This run uses the ASAP7 PDK with modified .lib files. The gates' delay, capacitance and power values were changed, so the results differ from those of the original ASAP7. The other PDK files (.lef, .gds, wire RC) are unchanged.

$ cat src/rtl/lcd_read_ctrl.sv
// lcd_read_ctrl: HD44780 bus reader generating RS/RW/E read timing, sampling DB, with optional busy-flag polling
module lcd_read_ctrl #(
  parameter int T_AS     = 2,
  parameter int T_EH     = 25,
  parameter int T_EL     = 25,
  parameter int POLL_MAX = 4095
) (
  input  logic       clk,
  input  logic       rst_n,
  input  logic       rd_req,
  input  logic       rd_rs,
  input  logic       poll_busy,
  input  logic [7:0] db_in,
  output logic       lcd_rs,
  output logic       lcd_rw,
  output logic       lcd_e,
  output logic       lcd_db_oe,
  output logic [7:0] rd_data,
  output logic       rd_done,
  output logic       busy_timeout,
  output logic       idle
);
  typedef enum logic [2:0] {IDLE, SETUP, E_HIGH, E_LOW, DONE} state_t;
  localparam logic [15:0] AS_L = 16'(T_AS - 1);
  localparam logic [15:0] EH_L = 16'(T_EH - 1);
  localparam logic [15:0] EL_L = 16'(T_EL - 1);
  localparam logic [11:0] PMAX = 12'(POLL_MAX);
  state_t      state;
  logic [15:0] cnt;
  logic [11:0] pcnt;
  logic        poll_q;
  // Read sequencer; every output is registered alongside the state it belongs to
  always_ff @(posedge clk) begin
    if (!rst_n) begin
      state        <= IDLE;
      cnt          <= '0;
      pcnt         <= '0;
      poll_q       <= 1'b0;
      lcd_rs       <= 1'b0;
      lcd_rw       <= 1'b0;
      lcd_e        <= 1'b0;
      lcd_db_oe    <= 1'b0;
      rd_data      <= 8'h00;
      rd_done      <= 1'b0;
      busy_timeout <= 1'b0;
      idle         <= 1'b1;
    end else begin
      rd_done <= 1'b0;
      case (state)
        IDLE: begin
          if (rd_req) begin
            poll_q       <= poll_busy;
            busy_timeout <= 1'b0;
            pcnt         <= '0;
            cnt          <= '0;
            lcd_db_oe    <= 1'b0;
            lcd_rw       <= 1'b1;
            lcd_rs       <= rd_rs;
            idle         <= 1'b0;
            state        <= SETUP;
          end else begin
            lcd_db_oe <= 1'b1;
          end
        end
        SETUP: begin
          if (cnt == AS_L) begin
            cnt   <= '0;
            lcd_e <= 1'b1;
            state <= E_HIGH;
          end else begin
            cnt <= cnt + 16'd1;
          end
        end
        E_HIGH: begin
          if (cnt == EH_L) begin
            cnt     <= '0;
            rd_data <= db_in;
            lcd_e   <= 1'b0;
            state   <= E_LOW;
          end else begin
            cnt <= cnt + 16'd1;
          end
        end
        E_LOW: begin
          if (cnt == EL_L) begin
            cnt <= '0;
            if (poll_q && rd_data[7] && pcnt != PMAX) begin
              pcnt  <= pcnt + 12'd1;
              state <= SETUP;
            end else begin
              busy_timeout <= poll_q && rd_data[7];
              rd_done      <= 1'b1;
              lcd_rw       <= 1'b0;
              lcd_rs       <= 1'b0;
              state        <= DONE;
            end
          end else begin
            cnt <= cnt + 16'd1;
          end
        end
        DONE: begin
          idle  <= 1'b1;
          state <= IDLE;
        end
        default: state <= IDLE;
      endcase
    end
  end
endmodule

$ cat config.mk
export PLATFORM = asap7
export DESIGN_NAME = lcd_read_ctrl
export DESIGN_NICKNAME = d
export VERILOG_FILES = /design/src/rtl/lcd_read_ctrl.sv
export SDC_FILE = /design/constraint.sdc
export NUM_CORES = 1
export LEC_CHECK = 0
export BC_NLDM_LIB_FILES = /design/modified/asap7sc7p5t_AO_RVT_FF_nldm_211120.lib /design/modified/asap7sc7p5t_INVBUF_RVT_FF_nldm_220122.lib /design/modified/asap7sc7p5t_OA_RVT_FF_nldm_211120.lib /design/modified/asap7sc7p5t_SIMPLE_RVT_FF_nldm_211120.lib /design/modified/asap7sc7p5t_SEQ_RVT_FF_nldm_220123.lib
export CELL_PAD_IN_SITES_DETAIL_PLACEMENT = 0
export CELL_PAD_IN_SITES_GLOBAL_PLACEMENT = 1
export CORE_AREA = 1 1 10.2 10.4
export CORNER = BC
export CTS_CLUSTER_SIZE = 10
export DETAILED_ROUTE_END_ITERATION = 6
export DIE_AREA = 0 0 11.2 11.4
export DONT_BUFFER_PORTS = 1
export GPL_TIMING_DRIVEN = 0
export MAX_ROUTING_LAYER = M5
export PLACE_DENSITY = 0.77
export SLEW_MARGIN = 20
export SYNTH_ARGS = -nofsm -noshare
export SYNTH_HDL_FRONTEND = slang
export SYNTH_SLANG_ARGS = --single-unit
$ cat constraint.sdc
# times in ps, capacitances in fF
create_clock -name clk -period 150 [get_ports clk]
set_clock_uncertainty 15 [all_clocks]
set_input_delay 7.5 -clock clk [delete_from_list [all_inputs] [get_ports clk]]
set_output_delay 7.5 -clock clk [all_outputs]
set_load 1 [all_outputs]
$ cat asap7_excerpts/config.mk
# Excerpt of asap7/config.mk
# A value set with ?= is a default, which the design's own settings replace.
export DONT_USE_CELLS          = *x1p*_ASAP7* *xp*_ASAP7*
export DONT_USE_CELLS          += SDF* ICG*
export MIN_ROUTING_LAYER       ?= M2
export MIN_CLK_ROUTING_LAYER   ?= M4
export MAX_ROUTING_LAYER       ?= M7
$ cat asap7_excerpts/tech.lef
# Excerpt of asap7/lef/asap7_tech_1x_201209.lef
LAYER M1
  TYPE ROUTING ;
  DIRECTION VERTICAL ;
  PITCH 0.036 ;
  WIDTH 0.018 ;
END M1
LAYER M2
  TYPE ROUTING ;
  DIRECTION HORIZONTAL ;
  WIDTH 0.018 ;
  PITCH 0.045 0.036 ;
END M2
LAYER M3
  TYPE ROUTING ;
  DIRECTION VERTICAL ;
  PITCH 0.036 ;
  WIDTH 0.018 ;
END M3
LAYER M4
  TYPE ROUTING ;
  DIRECTION HORIZONTAL ;
  PITCH 0.048 ;
  WIDTH 0.024 ;
END M4
LAYER M5
  TYPE ROUTING ;
  DIRECTION VERTICAL ;
  PITCH 0.048 ;
  WIDTH 0.024 ;
END M5
LAYER M6
  TYPE ROUTING ;
  DIRECTION HORIZONTAL ;
  PITCH 0.064 ;
  WIDTH 0.032 ;
END M6
LAYER M7
  TYPE ROUTING ;
  DIRECTION VERTICAL ;
  PITCH 0.064 ;
  WIDTH 0.032 ;
  TYPE ROUTING ;
  DIRECTION VERTICAL ;
END M7
# Excerpt of asap7/lef/asap7sc7p5t_28_R_1x_220121a.lef
SITE asap7sc7p5t
  CLASS CORE ;
  SIZE 0.054 BY 0.270 ;
END asap7sc7p5t
$ cat asap7_excerpts/setRC.tcl
# Excerpt of asap7/setRC.tcl
# Resistance in kohm and capacitance in fF, per um of wire. Final timing uses extracted values instead.
set_layer_rc -layer M2 -resistance 4.62311E-02 -capacitance 1.84542E-01
set_layer_rc -layer M3 -resistance 3.63251E-02 -capacitance 1.53955E-01
set_layer_rc -layer M4 -resistance 2.03083E-02 -capacitance 1.89434E-01
set_layer_rc -layer M5 -resistance 1.93005E-02 -capacitance 1.71593E-01
set_layer_rc -layer M6 -resistance 1.18619E-02 -capacitance 1.76146E-01
set_layer_rc -layer M7 -resistance 1.25311E-02 -capacitance 1.47030E-01
set_wire_rc -signal -resistance 3.23151E-02 -capacitance 1.73323E-01
set_wire_rc -clock -resistance 5.13971E-02 -capacitance 1.44549E-01
$ cat asap7_excerpts/modified/cells.lib
/* modified .lib: these are not the original PDK's values */
/* An excerpt, not the whole library; the values are the modified ones that the flow read. Cells:
   for some kinds of gate, the type with the most total area after synthesis of the first run. Some
   cells of the worst setup path after layout of the first run are included. Some of that path's
   arcs have their delay table, with only the index points near the path's slews and loads. The
   other tables are samples, cut to their first index points. All files have the units and
   conditions of the first. Everything else is left out. */
/* /design/modified/asap7sc7p5t_AO_RVT_FF_nldm_211120.lib (modified) */
library (asap7sc7p5t_AO_RVT_FF_nldm_211120) {
  delay_model : table_lookup;
  capacitive_load_unit (1,ff);
  leakage_power_unit : "1pW";
  time_unit : "1ps";
  voltage_unit : "1V";
  nom_voltage : 0.77;
  lu_table_template (delay_template_7x7_x1) {
    variable_1 : input_net_transition;
    variable_2 : total_output_net_capacitance;
  }
  cell (AO21x1_ASAP7_75t_R) {
    area : 0.08748;
    leakage_power () {
      value : 130.404;
    }
    pin (Y) {
      direction : output;
      function : "(A1 * A2) + (B)";
      max_capacitance : 46.08;
      timing () {
        related_pin : "A1";
        timing_sense : positive_unate;
        timing_type : combinational;
        cell_rise (delay_template_7x7_x1) {
          index_1 ("5, 10");
          index_2 ("0.72, 1.44, 2.88");
          values ( \
            "6.89108, 8.16234, 10.4394", \
            "7.38175, 8.65508, 10.9291" \
          );
        }
      }
    }
    pin (A1) {
      direction : input;
      capacitance : 0.657208;
      rise_capacitance : 0.657208;
      fall_capacitance : 0.648293;
    }
    pin (A2) {
      direction : input;
      capacitance : 0.672223;
      rise_capacitance : 0.672223;
      fall_capacitance : 0.672041;
    }
    pin (B) {
      direction : input;
      capacitance : 0.672531;
      rise_capacitance : 0.664427;
      fall_capacitance : 0.672531;
    }
  }
}
/* /design/modified/asap7sc7p5t_INVBUF_RVT_FF_nldm_220122.lib (modified) */
library (asap7sc7p5t_INVBUF_RVT_FF_nldm_211120) {
  lu_table_template (delay_template_7x7_x1) {
    variable_1 : input_net_transition;
    variable_2 : total_output_net_capacitance;
  }
  power_lut_template (power_template_7x7_x1) {
    variable_1 : input_transition_time;
    variable_2 : total_output_net_capacitance;
  }
  cell (BUFx6f_ASAP7_75t_R) {
    area : 0.1458;
    leakage_power () {
      value : 746.26;
    }
    pin (Y) {
      direction : output;
      function : "A";
      max_capacitance : 184.32;
      timing () {
        related_pin : "A";
        timing_sense : positive_unate;
        timing_type : combinational;
        cell_rise (delay_template_7x7_x1) {
          index_1 ("20, 40");
          index_2 ("5.76, 11.52");
          values ( \
            "9.35006, 10.9586", \
            "11.2867, 12.9355" \
          );
        }
      }
    }
    pin (A) {
      direction : input;
      capacitance : 1.47981;
      rise_capacitance : 1.47981;
      fall_capacitance : 1.47588;
    }
  }
  cell (INVx1_ASAP7_75t_R) {
    area : 0.04374;
    leakage_power () {
      value : 51.2074;
    }
    pin (Y) {
      direction : output;
      function : "!A";
      max_capacitance : 46.08;
      timing () {
        related_pin : "A";
        timing_sense : negative_unate;
        timing_type : combinational;
        cell_fall (delay_template_7x7_x1) {
          index_1 ("10, 20, 40");
          index_2 ("2.88, 5.76, 11.52");
          values ( \
            "7.504, 11.8632, 20.6288", \
            "9.47687, 14.0245, 22.7274", \
            "12.3382, 17.9849, 26.9986" \
          );
        }
      }
      internal_power () {
        related_pin : "A";
        rise_power (power_template_7x7_x1) {
          index_1 ("5, 10, 20");
          index_2 ("0.72, 1.44");
          values ( \
            "0.168603, 0.173646", \
            "0.162336, 0.165371", \
            "0.164525, 0.165711" \
          );
        }
      }
    }
    pin (A) {
      direction : input;
      capacitance : 0.642693;
      rise_capacitance : 0.642657;
      fall_capacitance : 0.642693;
    }
  }
}
/* /design/modified/asap7sc7p5t_OA_RVT_FF_nldm_211120.lib (modified) */
library (asap7sc7p5t_OA_RVT_FF_nldm_211120) {
  lu_table_template (delay_template_7x7_x1) {
    variable_1 : input_net_transition;
    variable_2 : total_output_net_capacitance;
  }
  power_lut_template (power_template_7x7_x1) {
    variable_1 : input_transition_time;
    variable_2 : total_output_net_capacitance;
  }
  cell (OA21x2_ASAP7_75t_R) {
    area : 0.10206;
    leakage_power () {
      value : 266.384;
    }
    pin (Y) {
      direction : output;
      function : "(A1 * B) + (A2 * B)";
      max_capacitance : 92.16;
      timing () {
        related_pin : "A2";
        timing_sense : positive_unate;
        timing_type : combinational;
        cell_rise (delay_template_7x7_x1) {
          index_1 ("5, 10, 20");
          index_2 ("1.44, 2.88, 5.76");
          values ( \
            "11.715, 13.6703, 17.036", \
            "12.7763, 14.7313, 18.0932", \
            "14.8755, 16.8254, 20.1889" \
          );
        }
      }
      internal_power () {
        related_pin : "B";
        when : "(!A1 * A2)";
        rise_power (power_template_7x7_x1) {
          index_1 ("5, 10, 20");
          index_2 ("1.44, 2.88, 5.76");
          values ( \
            "0.249843, 0.261405, 0.274289", \
            "0.243054, 0.253849, 0.267418", \
            "0.237581, 0.245306, 0.250064" \
          );
        }
      }
    }
    pin (A1) {
      direction : input;
      capacitance : 0.575072;
      rise_capacitance : 0.567412;
      fall_capacitance : 0.575072;
    }
    pin (A2) {
      direction : input;
      capacitance : 0.603096;
      rise_capacitance : 0.603096;
      fall_capacitance : 0.603032;
    }
    pin (B) {
      direction : input;
      capacitance : 0.591779;
      rise_capacitance : 0.591779;
      fall_capacitance : 0.585204;
    }
  }
}
/* /design/modified/asap7sc7p5t_SIMPLE_RVT_FF_nldm_211120.lib (modified) */
library (asap7sc7p5t_SIMPLE_RVT_FF_nldm_250407) {
  lu_table_template (delay_template_7x7) {
    variable_1 : input_net_transition;
    variable_2 : total_output_net_capacitance;
  }
  cell (AND3x1_ASAP7_75t_R) {
    area : 0.08748;
    cell_leakage_power : 159.916;
    leakage_power () {
      value : 159.916;
    }
    pin (Y) {
      direction : output;
      function : "(A * B * C)";
      max_capacitance : 46.08;
    }
    pin (A) {
      direction : input;
      capacitance : 0.54879;
      rise_capacitance : 0.548034;
      fall_capacitance : 0.54879;
    }
    pin (B) {
      direction : input;
      capacitance : 0.514455;
      rise_capacitance : 0.514455;
      fall_capacitance : 0.505072;
    }
    pin (C) {
      direction : input;
      capacitance : 0.54215;
      rise_capacitance : 0.54215;
      fall_capacitance : 0.532122;
    }
  }
  cell (AND5x1_ASAP7_75t_R) {
    area : 0.11664;
    pin (Y) {
      direction : output;
      function : "(A * B * C * D * E)";
      max_capacitance : 368.64;
      timing () {
        related_pin : "C";
        timing_sense : positive_unate;
        timing_type : combinational;
        cell_rise (delay_template_7x7) {
          index_1 ("5, 10");
          index_2 ("5.76, 11.52");
          values ( \
            "21.4298, 29.545", \
            "21.8683, 29.9878" \
          );
        }
      }
    }
    pin (A) {
      direction : input;
      capacitance : 0.475256;
      rise_capacitance : 0.473688;
      fall_capacitance : 0.475256;
    }
    pin (B) {
      direction : input;
      capacitance : 0.437673;
      rise_capacitance : 0.437673;
      fall_capacitance : 0.429163;
    }
    pin (C) {
      direction : input;
      capacitance : 0.436486;
      rise_capacitance : 0.436486;
      fall_capacitance : 0.427217;
    }
    pin (D) {
      direction : input;
      capacitance : 0.436215;
      rise_capacitance : 0.436215;
      fall_capacitance : 0.426439;
    }
    pin (E) {
      direction : input;
      capacitance : 0.47074;
      rise_capacitance : 0.47074;
      fall_capacitance : 0.460233;
    }
  }
  cell (NAND2x1_ASAP7_75t_R) {
    area : 0.08748;
    cell_leakage_power : 143.855;
    leakage_power () {
      value : 143.855;
    }
    pin (Y) {
      direction : output;
      function : "(!A) + (!B)";
      max_capacitance : 46.08;
      timing () {
        related_pin : "A";
        timing_sense : negative_unate;
        timing_type : combinational;
        cell_rise (delay_template_7x7) {
          index_1 ("5, 10");
          index_2 ("0.72, 1.44, 2.88");
          values ( \
            "5.81621, 7.3179, 10.237", \
            "7.04549, 8.55615, 11.4951" \
          );
        }
      }
    }
    pin (A) {
      direction : input;
      capacitance : 0.873974;
      rise_capacitance : 0.873974;
      fall_capacitance : 0.846701;
    }
    pin (B) {
      direction : input;
      capacitance : 0.875246;
      rise_capacitance : 0.873941;
      fall_capacitance : 0.875246;
    }
  }
  cell (NOR3x1_ASAP7_75t_R) {
    area : 0.16038;
    cell_leakage_power : 109.58;
    leakage_power () {
      value : 109.58;
    }
    pin (Y) {
      direction : output;
      function : "(!A * !B * !C)";
      max_capacitance : 46.08;
      timing () {
        related_pin : "A";
        timing_sense : negative_unate;
        timing_type : combinational;
        cell_rise (delay_template_7x7) {
          index_1 ("5, 10, 20");
          index_2 ("0.72, 1.44");
          values ( \
            "3.34004, 4.36768", \
            "4.0184, 5.05981", \
            "4.87544, 6.24633" \
          );
        }
      }
    }
    pin (A) {
      direction : input;
      capacitance : 1.50699;
      rise_capacitance : 1.50699;
      fall_capacitance : 1.50205;
    }
    pin (B) {
      direction : input;
      capacitance : 1.46631;
      rise_capacitance : 1.41458;
      fall_capacitance : 1.46631;
    }
    pin (C) {
      direction : input;
      capacitance : 1.42506;
      rise_capacitance : 1.3677;
      fall_capacitance : 1.42506;
    }
  }
  cell (OR3x1_ASAP7_75t_R) {
    area : 0.08748;
    cell_leakage_power : 166.727;
    leakage_power () {
      value : 166.727;
    }
    pin (Y) {
      direction : output;
      function : "(A) + (B) + (C)";
      max_capacitance : 46.08;
    }
    pin (A) {
      direction : input;
      capacitance : 0.738675;
      rise_capacitance : 0.738675;
      fall_capacitance : 0.737288;
    }
    pin (B) {
      direction : input;
      capacitance : 0.692901;
      rise_capacitance : 0.67965;
      fall_capacitance : 0.692901;
    }
    pin (C) {
      direction : input;
      capacitance : 0.730283;
      rise_capacitance : 0.715474;
      fall_capacitance : 0.730283;
    }
  }
  cell (OR4x2_ASAP7_75t_R) {
    area : 0.11664;
    pin (Y) {
      direction : output;
      function : "(A) + (B) + (C) + (D)";
      max_capacitance : 92.16;
      timing () {
        related_pin : "A";
        timing_sense : positive_unate;
        timing_type : combinational;
        cell_fall (delay_template_7x7) {
          index_1 ("10, 20, 40");
          index_2 ("1.44, 2.88, 5.76");
          values ( \
            "15.9206, 17.7231, 20.6072", \
            "17.355, 19.1523, 22.0387", \
            "20.4496, 22.2506, 25.1158" \
          );
        }
      }
    }
    pin (A) {
      direction : input;
      capacitance : 0.742357;
      rise_capacitance : 0.742357;
      fall_capacitance : 0.74106;
    }
    pin (B) {
      direction : input;
      capacitance : 0.693786;
      rise_capacitance : 0.680568;
      fall_capacitance : 0.693786;
    }
    pin (C) {
      direction : input;
      capacitance : 0.691202;
      rise_capacitance : 0.67742;
      fall_capacitance : 0.691202;
    }
    pin (D) {
      direction : input;
      capacitance : 0.711578;
      rise_capacitance : 0.696095;
      fall_capacitance : 0.711578;
    }
  }
  cell (XNOR2x2_ASAP7_75t_R) {
    area : 0.16038;
    cell_leakage_power : 301.012;
    leakage_power () {
      value : 301.012;
    }
    pin (Y) {
      direction : output;
      function : "(A * B) + (!A * !B)";
      max_capacitance : 92.16;
      timing () {
        related_pin : "A";
        timing_sense : non_unate;
        timing_type : combinational;
        cell_rise (delay_template_7x7) {
          index_1 ("5, 10, 20");
          index_2 ("1.44, 2.88, 5.76");
          values ( \
            "16.3809, 18.1721, 21.3881", \
            "17.2937, 19.0892, 22.3019", \
            "18.8912, 20.6844, 23.9054" \
          );
        }
      }
    }
    pin (A) {
      direction : input;
      capacitance : 1.21211;
      rise_capacitance : 1.20493;
      fall_capacitance : 1.21211;
    }
    pin (B) {
      direction : input;
      capacitance : 1.13606;
      rise_capacitance : 1.13606;
      fall_capacitance : 1.0284;
    }
  }
}
/* /design/modified/asap7sc7p5t_SEQ_RVT_FF_nldm_220123.lib (modified) */
library (asap7sc7p5t_SEQ_RVT_FF_nldm_220123) {
  lu_table_template (delay_template_7x7) {
    variable_1 : input_net_transition;
    variable_2 : total_output_net_capacitance;
  }
  power_lut_template (passive_power_template_7x1) {
    variable_1 : input_transition_time;
  }
  cell (DFFHQNx1_ASAP7_75t_R) {
    area : 0.2916;
    leakage_power () {
      value : 278.791;
    }
    pin (QN) {
      direction : output;
      function : "IQN";
      max_capacitance : 46.08;
    }
    pin (CLK) {
      direction : input;
      capacitance : 0.584651;
      rise_capacitance : 0.579543;
      fall_capacitance : 0.584651;
      internal_power () {
        when : "(!D * !QN)";
        fall_power (passive_power_template_7x1) {
          index_1 ("5, 10, 20");
          values ( \
            "0.883225, 0.876096, 0.86975" \
          );
        }
      }
    }
    pin (D) {
      direction : input;
      capacitance : 0.695912;
      rise_capacitance : 0.695912;
      fall_capacitance : 0.693567;
    }
    ff (IQN,IQNN) {
      clocked_on : "CLK";
      next_state : "!D";
    }
  }
  cell (DFFHQNx2_ASAP7_75t_R) {
    area : 0.30618;
    pin (QN) {
      direction : output;
      function : "IQN";
      max_capacitance : 92.16;
      timing () {
        related_pin : "CLK";
        timing_sense : non_unate;
        timing_type : rising_edge;
        cell_rise (delay_template_7x7) {
          index_1 ("20, 40");
          index_2 ("5.76, 11.52");
          values ( \
            "35.8573, 42.4927", \
            "38.3777, 45.0133" \
          );
        }
      }
    }
    pin (CLK) {
      direction : input;
      capacitance : 0.584594;
      rise_capacitance : 0.579505;
      fall_capacitance : 0.584594;
    }
    pin (D) {
      direction : input;
      capacitance : 0.696139;
      rise_capacitance : 0.696139;
      fall_capacitance : 0.693764;
    }
    ff (IQN,IQNN) {
      clocked_on : "CLK";
      next_state : "!D";
    }
  }
}
Results with the modified .lib:
# Word level (Yosys, flattened, before mapping)
# Cells that the tools add are included.
# totals
register_bits	47
input_bits	13
word_cells	74
# classes
add_sub_neg	2
eq_ne	13
mux	30
n_reduce_logical	17
# op_table
cell	n
two-way mux 16 bit	3
one-hot mux 16 bit (3 select lines)	1
two-way mux 12 bit	3
one-hot mux 12 bit (2 select lines)	1
adder 16 x 1 -> 16 bit (second input constant)	1
== test 16 x 1 -> 1 bit (second input constant)	1
== test 16 x 5 -> 1 bit (second input constant)	1
two-way mux 3 bit	5
adder 12 x 1 -> 12 bit (second input constant)	1
!= test 12 bit (second input constant)	1
!= test 2 bit (second input constant)	6
one-hot mux 3 bit (4 select lines)	1
AND reduction 4 bit	3
two-way mux 1 bit	11
one-hot mux 1 bit (2 select lines)	5
AND reduction 2 bit	4
== test 3 x 2 -> 1 bit (second input constant)	2
AND reduction 3 bit	2
nonzero test 2 bit	3
== test 3 x 1 -> 1 bit (second input constant)	1
== test 3 bit (second input constant)	1
zero test 3 bit	1
nonzero test 3 bit	1
logical AND 1 bit	2
OR reduction 2 bit	1

# Logic depth before layout (Yosys ltp)
# Gate-level depths: netlist of the first run.
# depth
depth_word	5
ltp_mapped	7
depth_no_buf	5

# Least setup slack after synthesis of the first run
# OpenSTA, ideal clock, no wires.
# synth_timing
path_kind	flip-flop to flip-flop
startpoint	reg state[2]
endpoint	reg pcnt[5]
setup_ps	10.0
t_arrival_ps	111.1
setup_slack_ps	13.9
stages_incl_launch_ff	7
n_path_buf	1
period_less_slack_ps	136.1
cell_sequence	DFFHQNx1 -> INVx1 -> OR4x2 -> OAI21x1 -> BUFx6f -> AND5x1 -> OA21x2
# synth_between
elab_chain_cells	3
elab_cells_between_ends	8
cone_classes	eq/ne (4); mux (1); reduce/logical (3)
# synth_lines
element	line_no	text
start, declared	28	state_t state;
start signal, assigned	35	state <= IDLE;
start signal, assigned	60	state <= SETUP;
start signal, assigned	69	state <= E_HIGH;
== test 3 x 2 -> 1 bit or zero test 3 bit (tied branches)	49	case (state)
!= test 2 bit (no source line) or nonzero test 2 bit (tied branches)	--	
AND reduction 4 bit (no source line)	--	
end signal, assigned	88	pcnt <= pcnt + 12'd1;
end, declared	30	logic [11:0] pcnt;
# Several ways; a longest one is shown, not always the timed one.
# A chain may end at the register's enable or synchronous reset.

# Worst setup path after layout of the first run
# layout_timing
startpoint	reg state[2]
endpoint	reg pcnt[8]
# Same word-level chain as after synthesis.

# The excerpt's cells in the synthesized netlist of the first run
# synth_cell_usage
cell	n	area_um2
DFFHQNx1	47	13.705
OA21x2	22	2.245
INVx1	44	1.925
AND3x1	16	1.400
AO21x1	16	1.400
AND5x1	11	1.283
OR3x1	12	1.050
NOR3x1	5	0.802
NAND2x1	9	0.787
BUFx6f	5	0.729
XNOR2x2	4	0.642
OR4x2	1	0.117
other types (22)	94	10.964
total	286	37.048

# Slew, load and delay along the final worst setup path of the first run
# Loads are pin plus wire capacitance. Wire resistance can move a delay away from a plain table lookup.
# layout_path_start
path_kind	flip-flop to flip-flop
launch_clk_at_ps	24.1
# layout_arcs
cell	pins	edge_in_out	wire_delay_in_ps	input_transition_ps	fanout	load_fF	cell_delay_ps	t_out_ps
DFFHQNx2	CLK -> QN	rise -> rise	0.0	21.8	9	6.38	36.4	60.5
INVx1	A -> Y	rise -> fall	1.2	21.9	5	4.39	12.0	73.7
OR4x2	A -> Y	fall -> fall	0.3	17.6	5	4.45	20.2	94.3
OAI21x1	A2 -> Y	fall -> rise	0.3	11.7	6	5.02	15.5	110.1
BUFx6f	A -> Y	rise -> rise	0.4	27.1	10	9.82	10.5	121.0
AND5x1	C -> Y	rise -> rise	1.7	9.7	1	0.81	14.8	137.5
OA21x2	A2 -> Y	rise -> rise	0.1	6.5	1	0.78	11.1	148.7
# layout_capture
t_arrival_ps	148.8
required_ps	152.7
setup_slack_ps	3.9

Results with the modified .lib:
==> impl.org, run 1 <==
** Run status
- The run finished, with violations left.
- The final reports fail on hold timing.

** Place
- Cell count after placement :: roughly 350
- In this run the tool buffered the top-level ports with 0 buffer cells.
- RD Place Congestion :: ~0.57
- Once placement finished, the instance area stood at roughly 39 µm².
- Post-DP HPWL :: between 400 and 500 µm
- Prior to clock tree synthesis, the placed netlist has a worst setup slack of approximately 3.4 ps.

** Route
- M4 Wirelength :: approximately 54 µm
- Via/cell ratio :: 6.53
- Wire segments on M3 add up to between 300 and 400 µm in the final route.
- Once detail routing completed, the nets flagged for antenna violations numbered 0.
- Detailed routing inserted a total of 2735 vias.
- After detailed routing, the wire length on M2 is around 280 µm.
- The pre-antenna-repair detailed-routing pass consisted of 4 iterations.
- DRC errors left :: 0
- The detailed router finished its first iteration with 55 violations.
- Wirelength, routed :: around 700 µm
- Wire length per cell :: approximately 1.7 µm

** Synth
- For this run, the number of Yosys warnings is 1.
- Post-synthesis average cell area :: roughly 0.13 µm²
- Number of nets in the synthesized netlist :: 299
- In this run, synthesis produced a sequential element count of 47.
- After synthesis, the netlist uses 34 different library cells.
- Of the synthesized area, sequential elements account for 0.370.
- The synthesized netlist occupies a cell area of roughly 37 µm².
- The cell count after synthesis came out at approximately 290.

** Setup path
- Cell count of the worst reg-to-reg path :: 6
- For the worst setup path, the data required time is roughly 150 ps.
- STA classifies the critical path startpoint as a register.
- STA classifies the critical path endpoint as a register.
- Crit-path max cell delay :: roughly 36 ps
- Of all nets on the critical path, the largest fanout is 10.
- Reg2reg setup slack :: about 3.9 ps
- Arrival time reported for the critical path endpoint :: between 100 and 150 ps
- The endpoint identified for the worst register-to-register timing path is pcnt[8]$_SDFFE_PN0P_.
- Last element of the critical path :: pcnt[8]$_SDFFE_PN0P_
- In this run the critical register-to-register path is launched from state[2]$_SDFFE_PN0P_.
- Crit. Startpoint :: state[2]$_SDFFE_PN0P_
- Highest-delay cell along the critical path :: DFFHQNx2_ASAP7_75t_R
- The critical path is of the register to register type.
- Walking the worst path, the cells encountered are INVx1 -> OR4x2 -> OAI21x1 -> BUFx6f -> AND5x1 -> OA21x2.

** Cells and area
- Fraction of final layout cells sized beyond drive strength 1 :: 0.433
- Design area :: 43.8 µm²
- From synthesis to final layout, the design area changed by 18.3%.
- For this run, the post-layout net count is 363.
- Non-filler cells in the finished layout :: 419
- 0 antenna diodes ended up in the layout.
- Measured on the finished design, the core utilization comes to 0.523.

** Timing
- Post-route worst setup slack :: between 3 and 4 ps
- Slew of the pin with the lowest slew margin :: roughly 33 ps
- Worst hold slack across all endpoints :: -0.128 ps
- # setup viols final :: 0
- Static timing analysis puts the maximum clock frequency at between 6 and 7 GHz.
- Final period util :: 0.974
- Final count of pins violating max slew :: 0
- Final setup TNS :: 0 ps
- Clock period minus final worst setup slack :: 146 ps
- Worst slew margin relative to its limit :: 0.898
- Setup repair after global routing left no endpoint under its margin.
- The final hold violation count came to 1.

** Power and ir drop
- Of the total power, the clock network draws 0.196.
- Power consumption :: approximately 1.2 mW
- Internal Pwr Total :: 800 µW
- Sw power :: 363 µW
- Maximum vdd ir drop :: 7.35 mV
- Fraction of power consumed by combinational cells :: 0.254
- Static leakage :: 59.8 nW
- Of the total power, the share spent switching nets is 0.312.
- Power per standard cell area :: about 27000 nW/µm²
- Sequential share of power :: 0.550

** Worst hold path
- Hold Crit Class :: primary input to register

** GRT
- Remaining global-route overflow :: 0
- The number of global-route vias before repair was 2621.
- Wire length of the first global-routing pass :: 1160 µm
- In the global route stage, overall resource usage came out at 0.0887.
- Pin count of the biggest net entering global routing :: 15

** Floorplanning
- The die covers 128 µm².
- The floorplan step defined a core boundary enclosing 83.8 µm².
- In this run the core area contains 34 standard-cell rows.
- For this configuration, the core starts out at a cell density of 0.442.
- Horizontal die dimension :: about 11 µm
- 28 I/O pins were placed.
- From bottom edge to top edge, the die measures 11.4 µm.

** Clock network
- Clock transition at the registers of the reported paths :: between 20 and 25 ps
- The H-tree was split into 2 levels.
- CTS placed an instance of BUFx2_ASAP7_75t_R at the clock tree root.
- At the later pin of the worst-skew pair, clock insertion delay measures roughly 24 ps.
- Post-CTS timing repair inserted 0 buffers for setup.
- Cts bufs inserted :: 5
- Counting every sink on the clock net gives 47.
- TritonCTS built the clock tree.
- Clock tree buffer depth :: 2

** Run
- Max Cap Viol :: 0
-- layer usage --
metal,share of wire,up-vias,track usage
M7,0,-,-
M6,0,0,-
M5,0.023,0,0.0159
M4,0.077,21,0.0238
M3,0.50,113,0.138
M2,0.40,1461,0.154
M1,-,1140,-
-- cells in the final DEF, fill, tap and decap left out, drive strengths merged --
cell type | synthesis | final
OR2 | 6 | 6
DFFHQN | 47 | 47
AO21 | 16 | 16
AO32 | 1 | 1
AND3 | 16 | 16
NOR2 | 9 | 9
OR5 | 4 | 4
OR3 | 12 | 12
AO211 | 1 | 1
AOI21 | 8 | 8
OA31 | 5 | 5
AND4 | 7 | 7
OAI22 | 1 | 1
AO221 | 1 | 1
OR4 | 5 | 5
AO31 | 1 | 1
INV | 44 | 46
NOR3 | 6 | 6
XOR2 | 1 | 1
OAI21 | 6 | 6
BUF | 12 | 75
OA211 | 16 | 16
OA21 | 22 | 22
NAND2 | 9 | 9
AND5 | 12 | 12
AND2 | 14 | 14
XNOR2 | 4 | 4
-- how the worst min path moves through the flow --
stage | startpoint | to | slack (ps) | cells after the start
floorplan | rst_n | state[0]$_SDFFE_PN0P_ | -6 | 2
global placement | rst_n | state[0]$_SDFFE_PN0P_ | -4 | 2
detailed placement | rst_n | state[0]$_SDFFE_PN0P_ | -4 | 2
CTS | db_in[7] | rd_data[7]$_SDFFE_PN0P_ | 0.02 | 5
global route | db_in[7] | rd_data[7]$_SDFFE_PN0P_ | 0.4 | 5
finish | db_in[7] | rd_data[7]$_SDFFE_PN0P_ | -0.1 | 5
-- power groups by stage --
stage               Sequential, mW  Combinational (mW)  Clock (mW)
finish                       0.639               0.296       0.228
global route                 0.640               0.310       0.241
floorplan                    0.659               0.235           0
global placement             0.662               0.263           0
CTS                          0.639               0.295       0.232
detailed placement           0.662               0.263           0
-- registers in the layout, summed over array words and instances (netlist names) --
name,count
lcd_rw,1
lcd_rs,1
busy_timeout,1
rd_data,8
lcd_db_oe,1
lcd_e,1
poll_q,1
state,3
rd_done,1
pcnt,12
cnt,16
idle,1
-- cells in the mapped netlist --
master | n | area share
BUFx2_ASAP7_75t_R | 5 | 0.0098
BUFx5_ASAP7_75t_R | 1 | 0.0031
OAI21x1_ASAP7_75t_R | 6 | 0.019
BUFx6f_ASAP7_75t_R | 5 | 0.020
OR5x1_ASAP7_75t_R | 4 | 0.013
OR4x2_ASAP7_75t_R | 1 | 0.0031
BUFx3_ASAP7_75t_R | 1 | 0.0024
AND3x1_ASAP7_75t_R | 16 | 0.038
INVx1_ASAP7_75t_R | 44 | 0.052
OA21x2_ASAP7_75t_R | 22 | 0.061
AO32x1_ASAP7_75t_R | 1 | 0.0031
DFFHQNx1_ASAP7_75t_R | 47 | 0.37
NOR3x2_ASAP7_75t_R | 1 | 0.0079
OR2x2_ASAP7_75t_R | 6 | 0.014
OA211x2_ASAP7_75t_R | 16 | 0.050
NOR2x2_ASAP7_75t_R | 1 | 0.0039
AND2x2_ASAP7_75t_R | 14 | 0.033
AND5x2_ASAP7_75t_R | 1 | 0.0079
OA31x2_ASAP7_75t_R | 5 | 0.030
XNOR2x2_ASAP7_75t_R | 4 | 0.017
NOR3x1_ASAP7_75t_R | 5 | 0.022
OAI22x1_ASAP7_75t_R | 1 | 0.0039
XOR2x2_ASAP7_75t_R | 1 | 0.0043
AO221x1_ASAP7_75t_R | 1 | 0.0039
AND4x1_ASAP7_75t_R | 7 | 0.019
OR4x1_ASAP7_75t_R | 4 | 0.011
AOI21x1_ASAP7_75t_R | 8 | 0.025
NAND2x1_ASAP7_75t_R | 9 | 0.021
AO31x2_ASAP7_75t_R | 1 | 0.0063
AO211x2_ASAP7_75t_R | 1 | 0.0063
OR3x1_ASAP7_75t_R | 12 | 0.028
AND5x1_ASAP7_75t_R | 11 | 0.035
NOR2x1_ASAP7_75t_R | 8 | 0.019
AO21x1_ASAP7_75t_R | 16 | 0.038
-- critical path: cells and delay by family, from the launching register on --
family | cells | cell delay, ps
flip-flops | 1 | 36
AO/OA/AOI/OAI | 2 | 27
AND/OR/NAND/NOR | 2 | 35
buffers and inverters | 2 | 23
-- cell type report --
type                       instances  area [µm²]
sequential                        47        13.7
fill                             418        40.0
tap                               68        1.98
inverter                          44        1.92
clock inverter                     2       0.175
timing repair buffer              57        4.16
buffer                            12        1.30
clock buffer                       6       0.437
multi-input combinational        183        20.1
-- timing repair --
| action | 4_1_cts | 5_1_grt |
|---|---|---|
| endpoints found under the hold margin | 46 | 0 |
| endpoints found under the setup margin | 0 | 4 |
| gates resized for setup | 0 | 1 |
| hold buffers | 57 | 0 |
-- cell families (layout without fill, tap and decap cells) --
| group | Yosys count | after routing | share of synthesized area |
|---|---|---|---|
| buf+inv | 56 | 121 | 0.0870 |
| xor+xnor | 5 | 5 | 0.0216 |
| flops | 47 | 47 | 0.370 |
| compound gates | 78 | 78 | 0.246 |
| simple gates | 100 | 100 | 0.275 |
Power figures use the tool's default switching activity.
==> run 2: changes to the inputs <==
Settings changed: PLACE_DENSITY 0.77 to 0.8.
Clock period 150 ps to 124 ps, I/O delays scaled along.
Results with the modified .lib:
==> run 2 against run 1 <==
The flow finishes with violations (setup timing). Design area grew 22%. Via count is 17% higher. Combinational power up 85%. Register-to-register slack got worse by 8 ps. Clock power grew 34%. Final cell count increased by 19%.
==> impl.org, run 2 (synthesis results as in run 1) <==
** Timing
- Timing would allow up to ~7.8 GHz.
- At the pin with the least slew margin, the transition time is ~30 ps.
- Hold Vio Cnt, Final :: 0
- # setup viols final :: 26
- Final period util :: 1.04
- After layout, the minimum clock period comes to ~130 ps.
- Post-route worst setup slack :: -4.37 ps
- Final count of pins violating max slew :: 0
- Worst slew margin relative to its limit :: 0.906
- Setup repair after global routing could not meet its margin everywhere.

** Route
- DRC errors left :: 0
- Dividing the detail-routed via count by the number of cells gives 6.41.
- For this block, the initial DRC count from the detailed router was 56.
- The first detailed-routing pass took 3 iterations.
- The detail route stage leaves a number of antenna-violating nets equal to 0.
- After detailed routing, the total wire length is around 860 µm.
- Count of vias placed by the detailed router :: 3197
- Wire length per cell :: 1.72 µm

** Worst hold path
- The startpoint identified for the worst hold timing path is rd_req.
- The min-delay analysis places its worst path in the category primary input to register.

** GRT
- Entering global routing, the biggest net connects 17 pins.
- Overall Global Routing Usage :: 0.103
- Remaining global-route overflow :: 0
- Vias in the first global route :: around 2.9k
- The first global-routing pass estimated approximately 1300 µm of wire.

** Clock network
- The clock passes through at most 2 buffers.
- TritonCTS clock tree :: done
- In this run, CTS created clock tree buffers numbering 5.
- Number of H-tree levels :: 2
- Clock transition at the registers of the reported paths :: roughly 24 ps
- The tree is rooted in a BUFx2_ASAP7_75t_R.
- Insertion delay to the later sink of the worst-skew pair :: approximately 26 ps
- For this design, the sink count on the clock tree is 47.

** Setup path
- STA classifies the critical path startpoint as a register.
- In this run the critical register-to-register path is launched from cnt[13]$_SDFFE_PN0P_.
- WP data required :: ~130 ps
- Critical path endpoint category :: register
- Tracing the worst setup path back leads to its startpoint at cnt[13]$_SDFFE_PN0P_.
- Data arrives at the worst endpoint at 136 ps.
- Largest fanout of any net on the critical path :: 8
- The critical path is of the register to register type.

** Power and ir drop
- Sequential share of power :: 0.474
- Of the total power, the share spent switching nets is 0.324.
- Maximum vdd ir drop :: 10.5 mV
- The design draws about 1.6 mW.
- In this run the static leakage power is roughly 90 nW.
- Fraction of power consumed by combinational cells :: 0.338
- In this run the power density over the cells is around 30000 nW/µm².
- The analysis attributes to net switching a power of ~530 µW.
- The internal portion of the total power is about 1.1 mW.
- Clock share of power :: 0.188

** Cells and area
- For this run, the share of the core covered by cells in the final layout is 0.638.
- Relative to the synthesized area, the layout overhead comes to 44.3%.
- The number of antenna diodes in the final layout is 0.
- Most common cell after layout, fill and taps aside :: BUFx2_ASAP7_75t_R
- Commonest non-fill, non-tap cells in the layout :: BUFx2_ASAP7_75t_R, BUFx3_ASAP7_75t_R, INVx1_ASAP7_75t_R
- The final layout contains 443 nets.
- In the final layout, the share of cells above drive strength 1 is 0.613.
- Non-filler cells in the finished layout :: 499
- Largest register by flop count :: cnt
- Leading registers by flop count :: cnt: 16 flops, pcnt: 12 flops, rd_data: 8 flops
- Max FFs per register :: 16

** Floorplanning
- The floorplan step set the die height to between 10 and 15 µm.
- The floorplan has 34 rows.
- Starting density of the core :: 0.442
- Horizontal die dimension :: roughly 11 µm
- The die covers 128 µm².
- The total area inside the core boundary comes to between 80 and 90 µm².
- Number of I/O pins :: 28

** Place
- At the end of routability-driven placement, the weighted congestion stood at ~0.56.
- Once placement completed, the tool counted placed cells totaling between 300 and 400.
- Post-DP HPWL :: 494 µm
- Input/output buffers :: 0

** Run status
- Outcome :: complete, but fails checks
- Violated checks :: setup timing

** Run
- Max Cap Viol :: 0
## run 2: metrics by stage
stage          TNS [ps]  setup WS (ps)  instance area, µm²  hold WS, ps
2_1_floorplan     -69.1          -6.26                38.3        -6.11
3_3_place_gp       -281          -17.6                40.3        -4.41
3_5_place_dp       -275          -17.5                40.3        -4.17
4_1_cts           -47.0          -4.30                50.6        -22.2
5_1_grt            -129          -6.60                53.5        0.150
6_report          -65.5          -4.37                53.5        0.221
## run 2: worst paths after layout
check | to | slack [ps] | cells past startpoint
min | state[0]$_SDFFE_PN0P_ | 0.2 | 6
max reg2reg | pcnt[4]$_SDFFE_PN0P_ | -4 | 7
min reg2reg | cnt[14]$_SDFFE_PN0P_ | 10 | 1
max | pcnt[4]$_SDFFE_PN0P_ | -4 | 7
## run 2: cell type report
class,instances,area [µm²]
Buffer,11,1.43
Clock buffer,5,0.365
Clock inverter,3,0.539
Fill cell,390,30.3
Inverter,44,1.97
Multi-Input combinational cell,183,22.2
Sequential cell,47,13.9
Tap cell,68,1.98
Timing Repair Buffer,138,11.1
## run 2: per-layer routing
layer,GRT usage,up-vias,wire [µm],part of all wire
M1,-,1300,-,-
M2,0.180,1754,357,0.42
M3,0.164,125,428,0.50
M4,0.0225,18,58,0.068
M5,0.0153,0,13,0.015
M6,-,0,0,0
M7,-,-,0,0
## run 2: power groups by stage
stage / clock network [mW] / logic (mW) / registers [mW]
after floorplan: 0 / 0.297 / 0.802
after global placement: 0 / 0.332 / 0.804
after global routing: 0.319 / 0.568 / 0.772
after CTS: 0.307 / 0.477 / 0.769
final: 0.305 / 0.548 / 0.770
after detailed placement: 0 / 0.332 / 0.805
## run 2: repair_timing
item / CTS / global route
endpoints found under the setup margin: 37 / 37
pin swaps: 21 / 34
setup buffers: 29 / 24
endpoints found under the hold margin: 47 / 12
gates cloned: 2 / 1
hold buffers: 81 / 3
resized for setup: 18 / 14
## run 2: critical path, stage by stage, from the launching register on
cell and delay, ps:
DFFHQNx1_ASAP7_75t_R 32, AND4x1_ASAP7_75t_R 14, AND5x2_ASAP7_75t_R 15, BUFx6f_ASAP7_75t_R 9
BUFx6f_ASAP7_75t_R 7, NOR2x2_ASAP7_75t_R 6, OA31x2_ASAP7_75t_R 13, OA21x2_ASAP7_75t_R 12
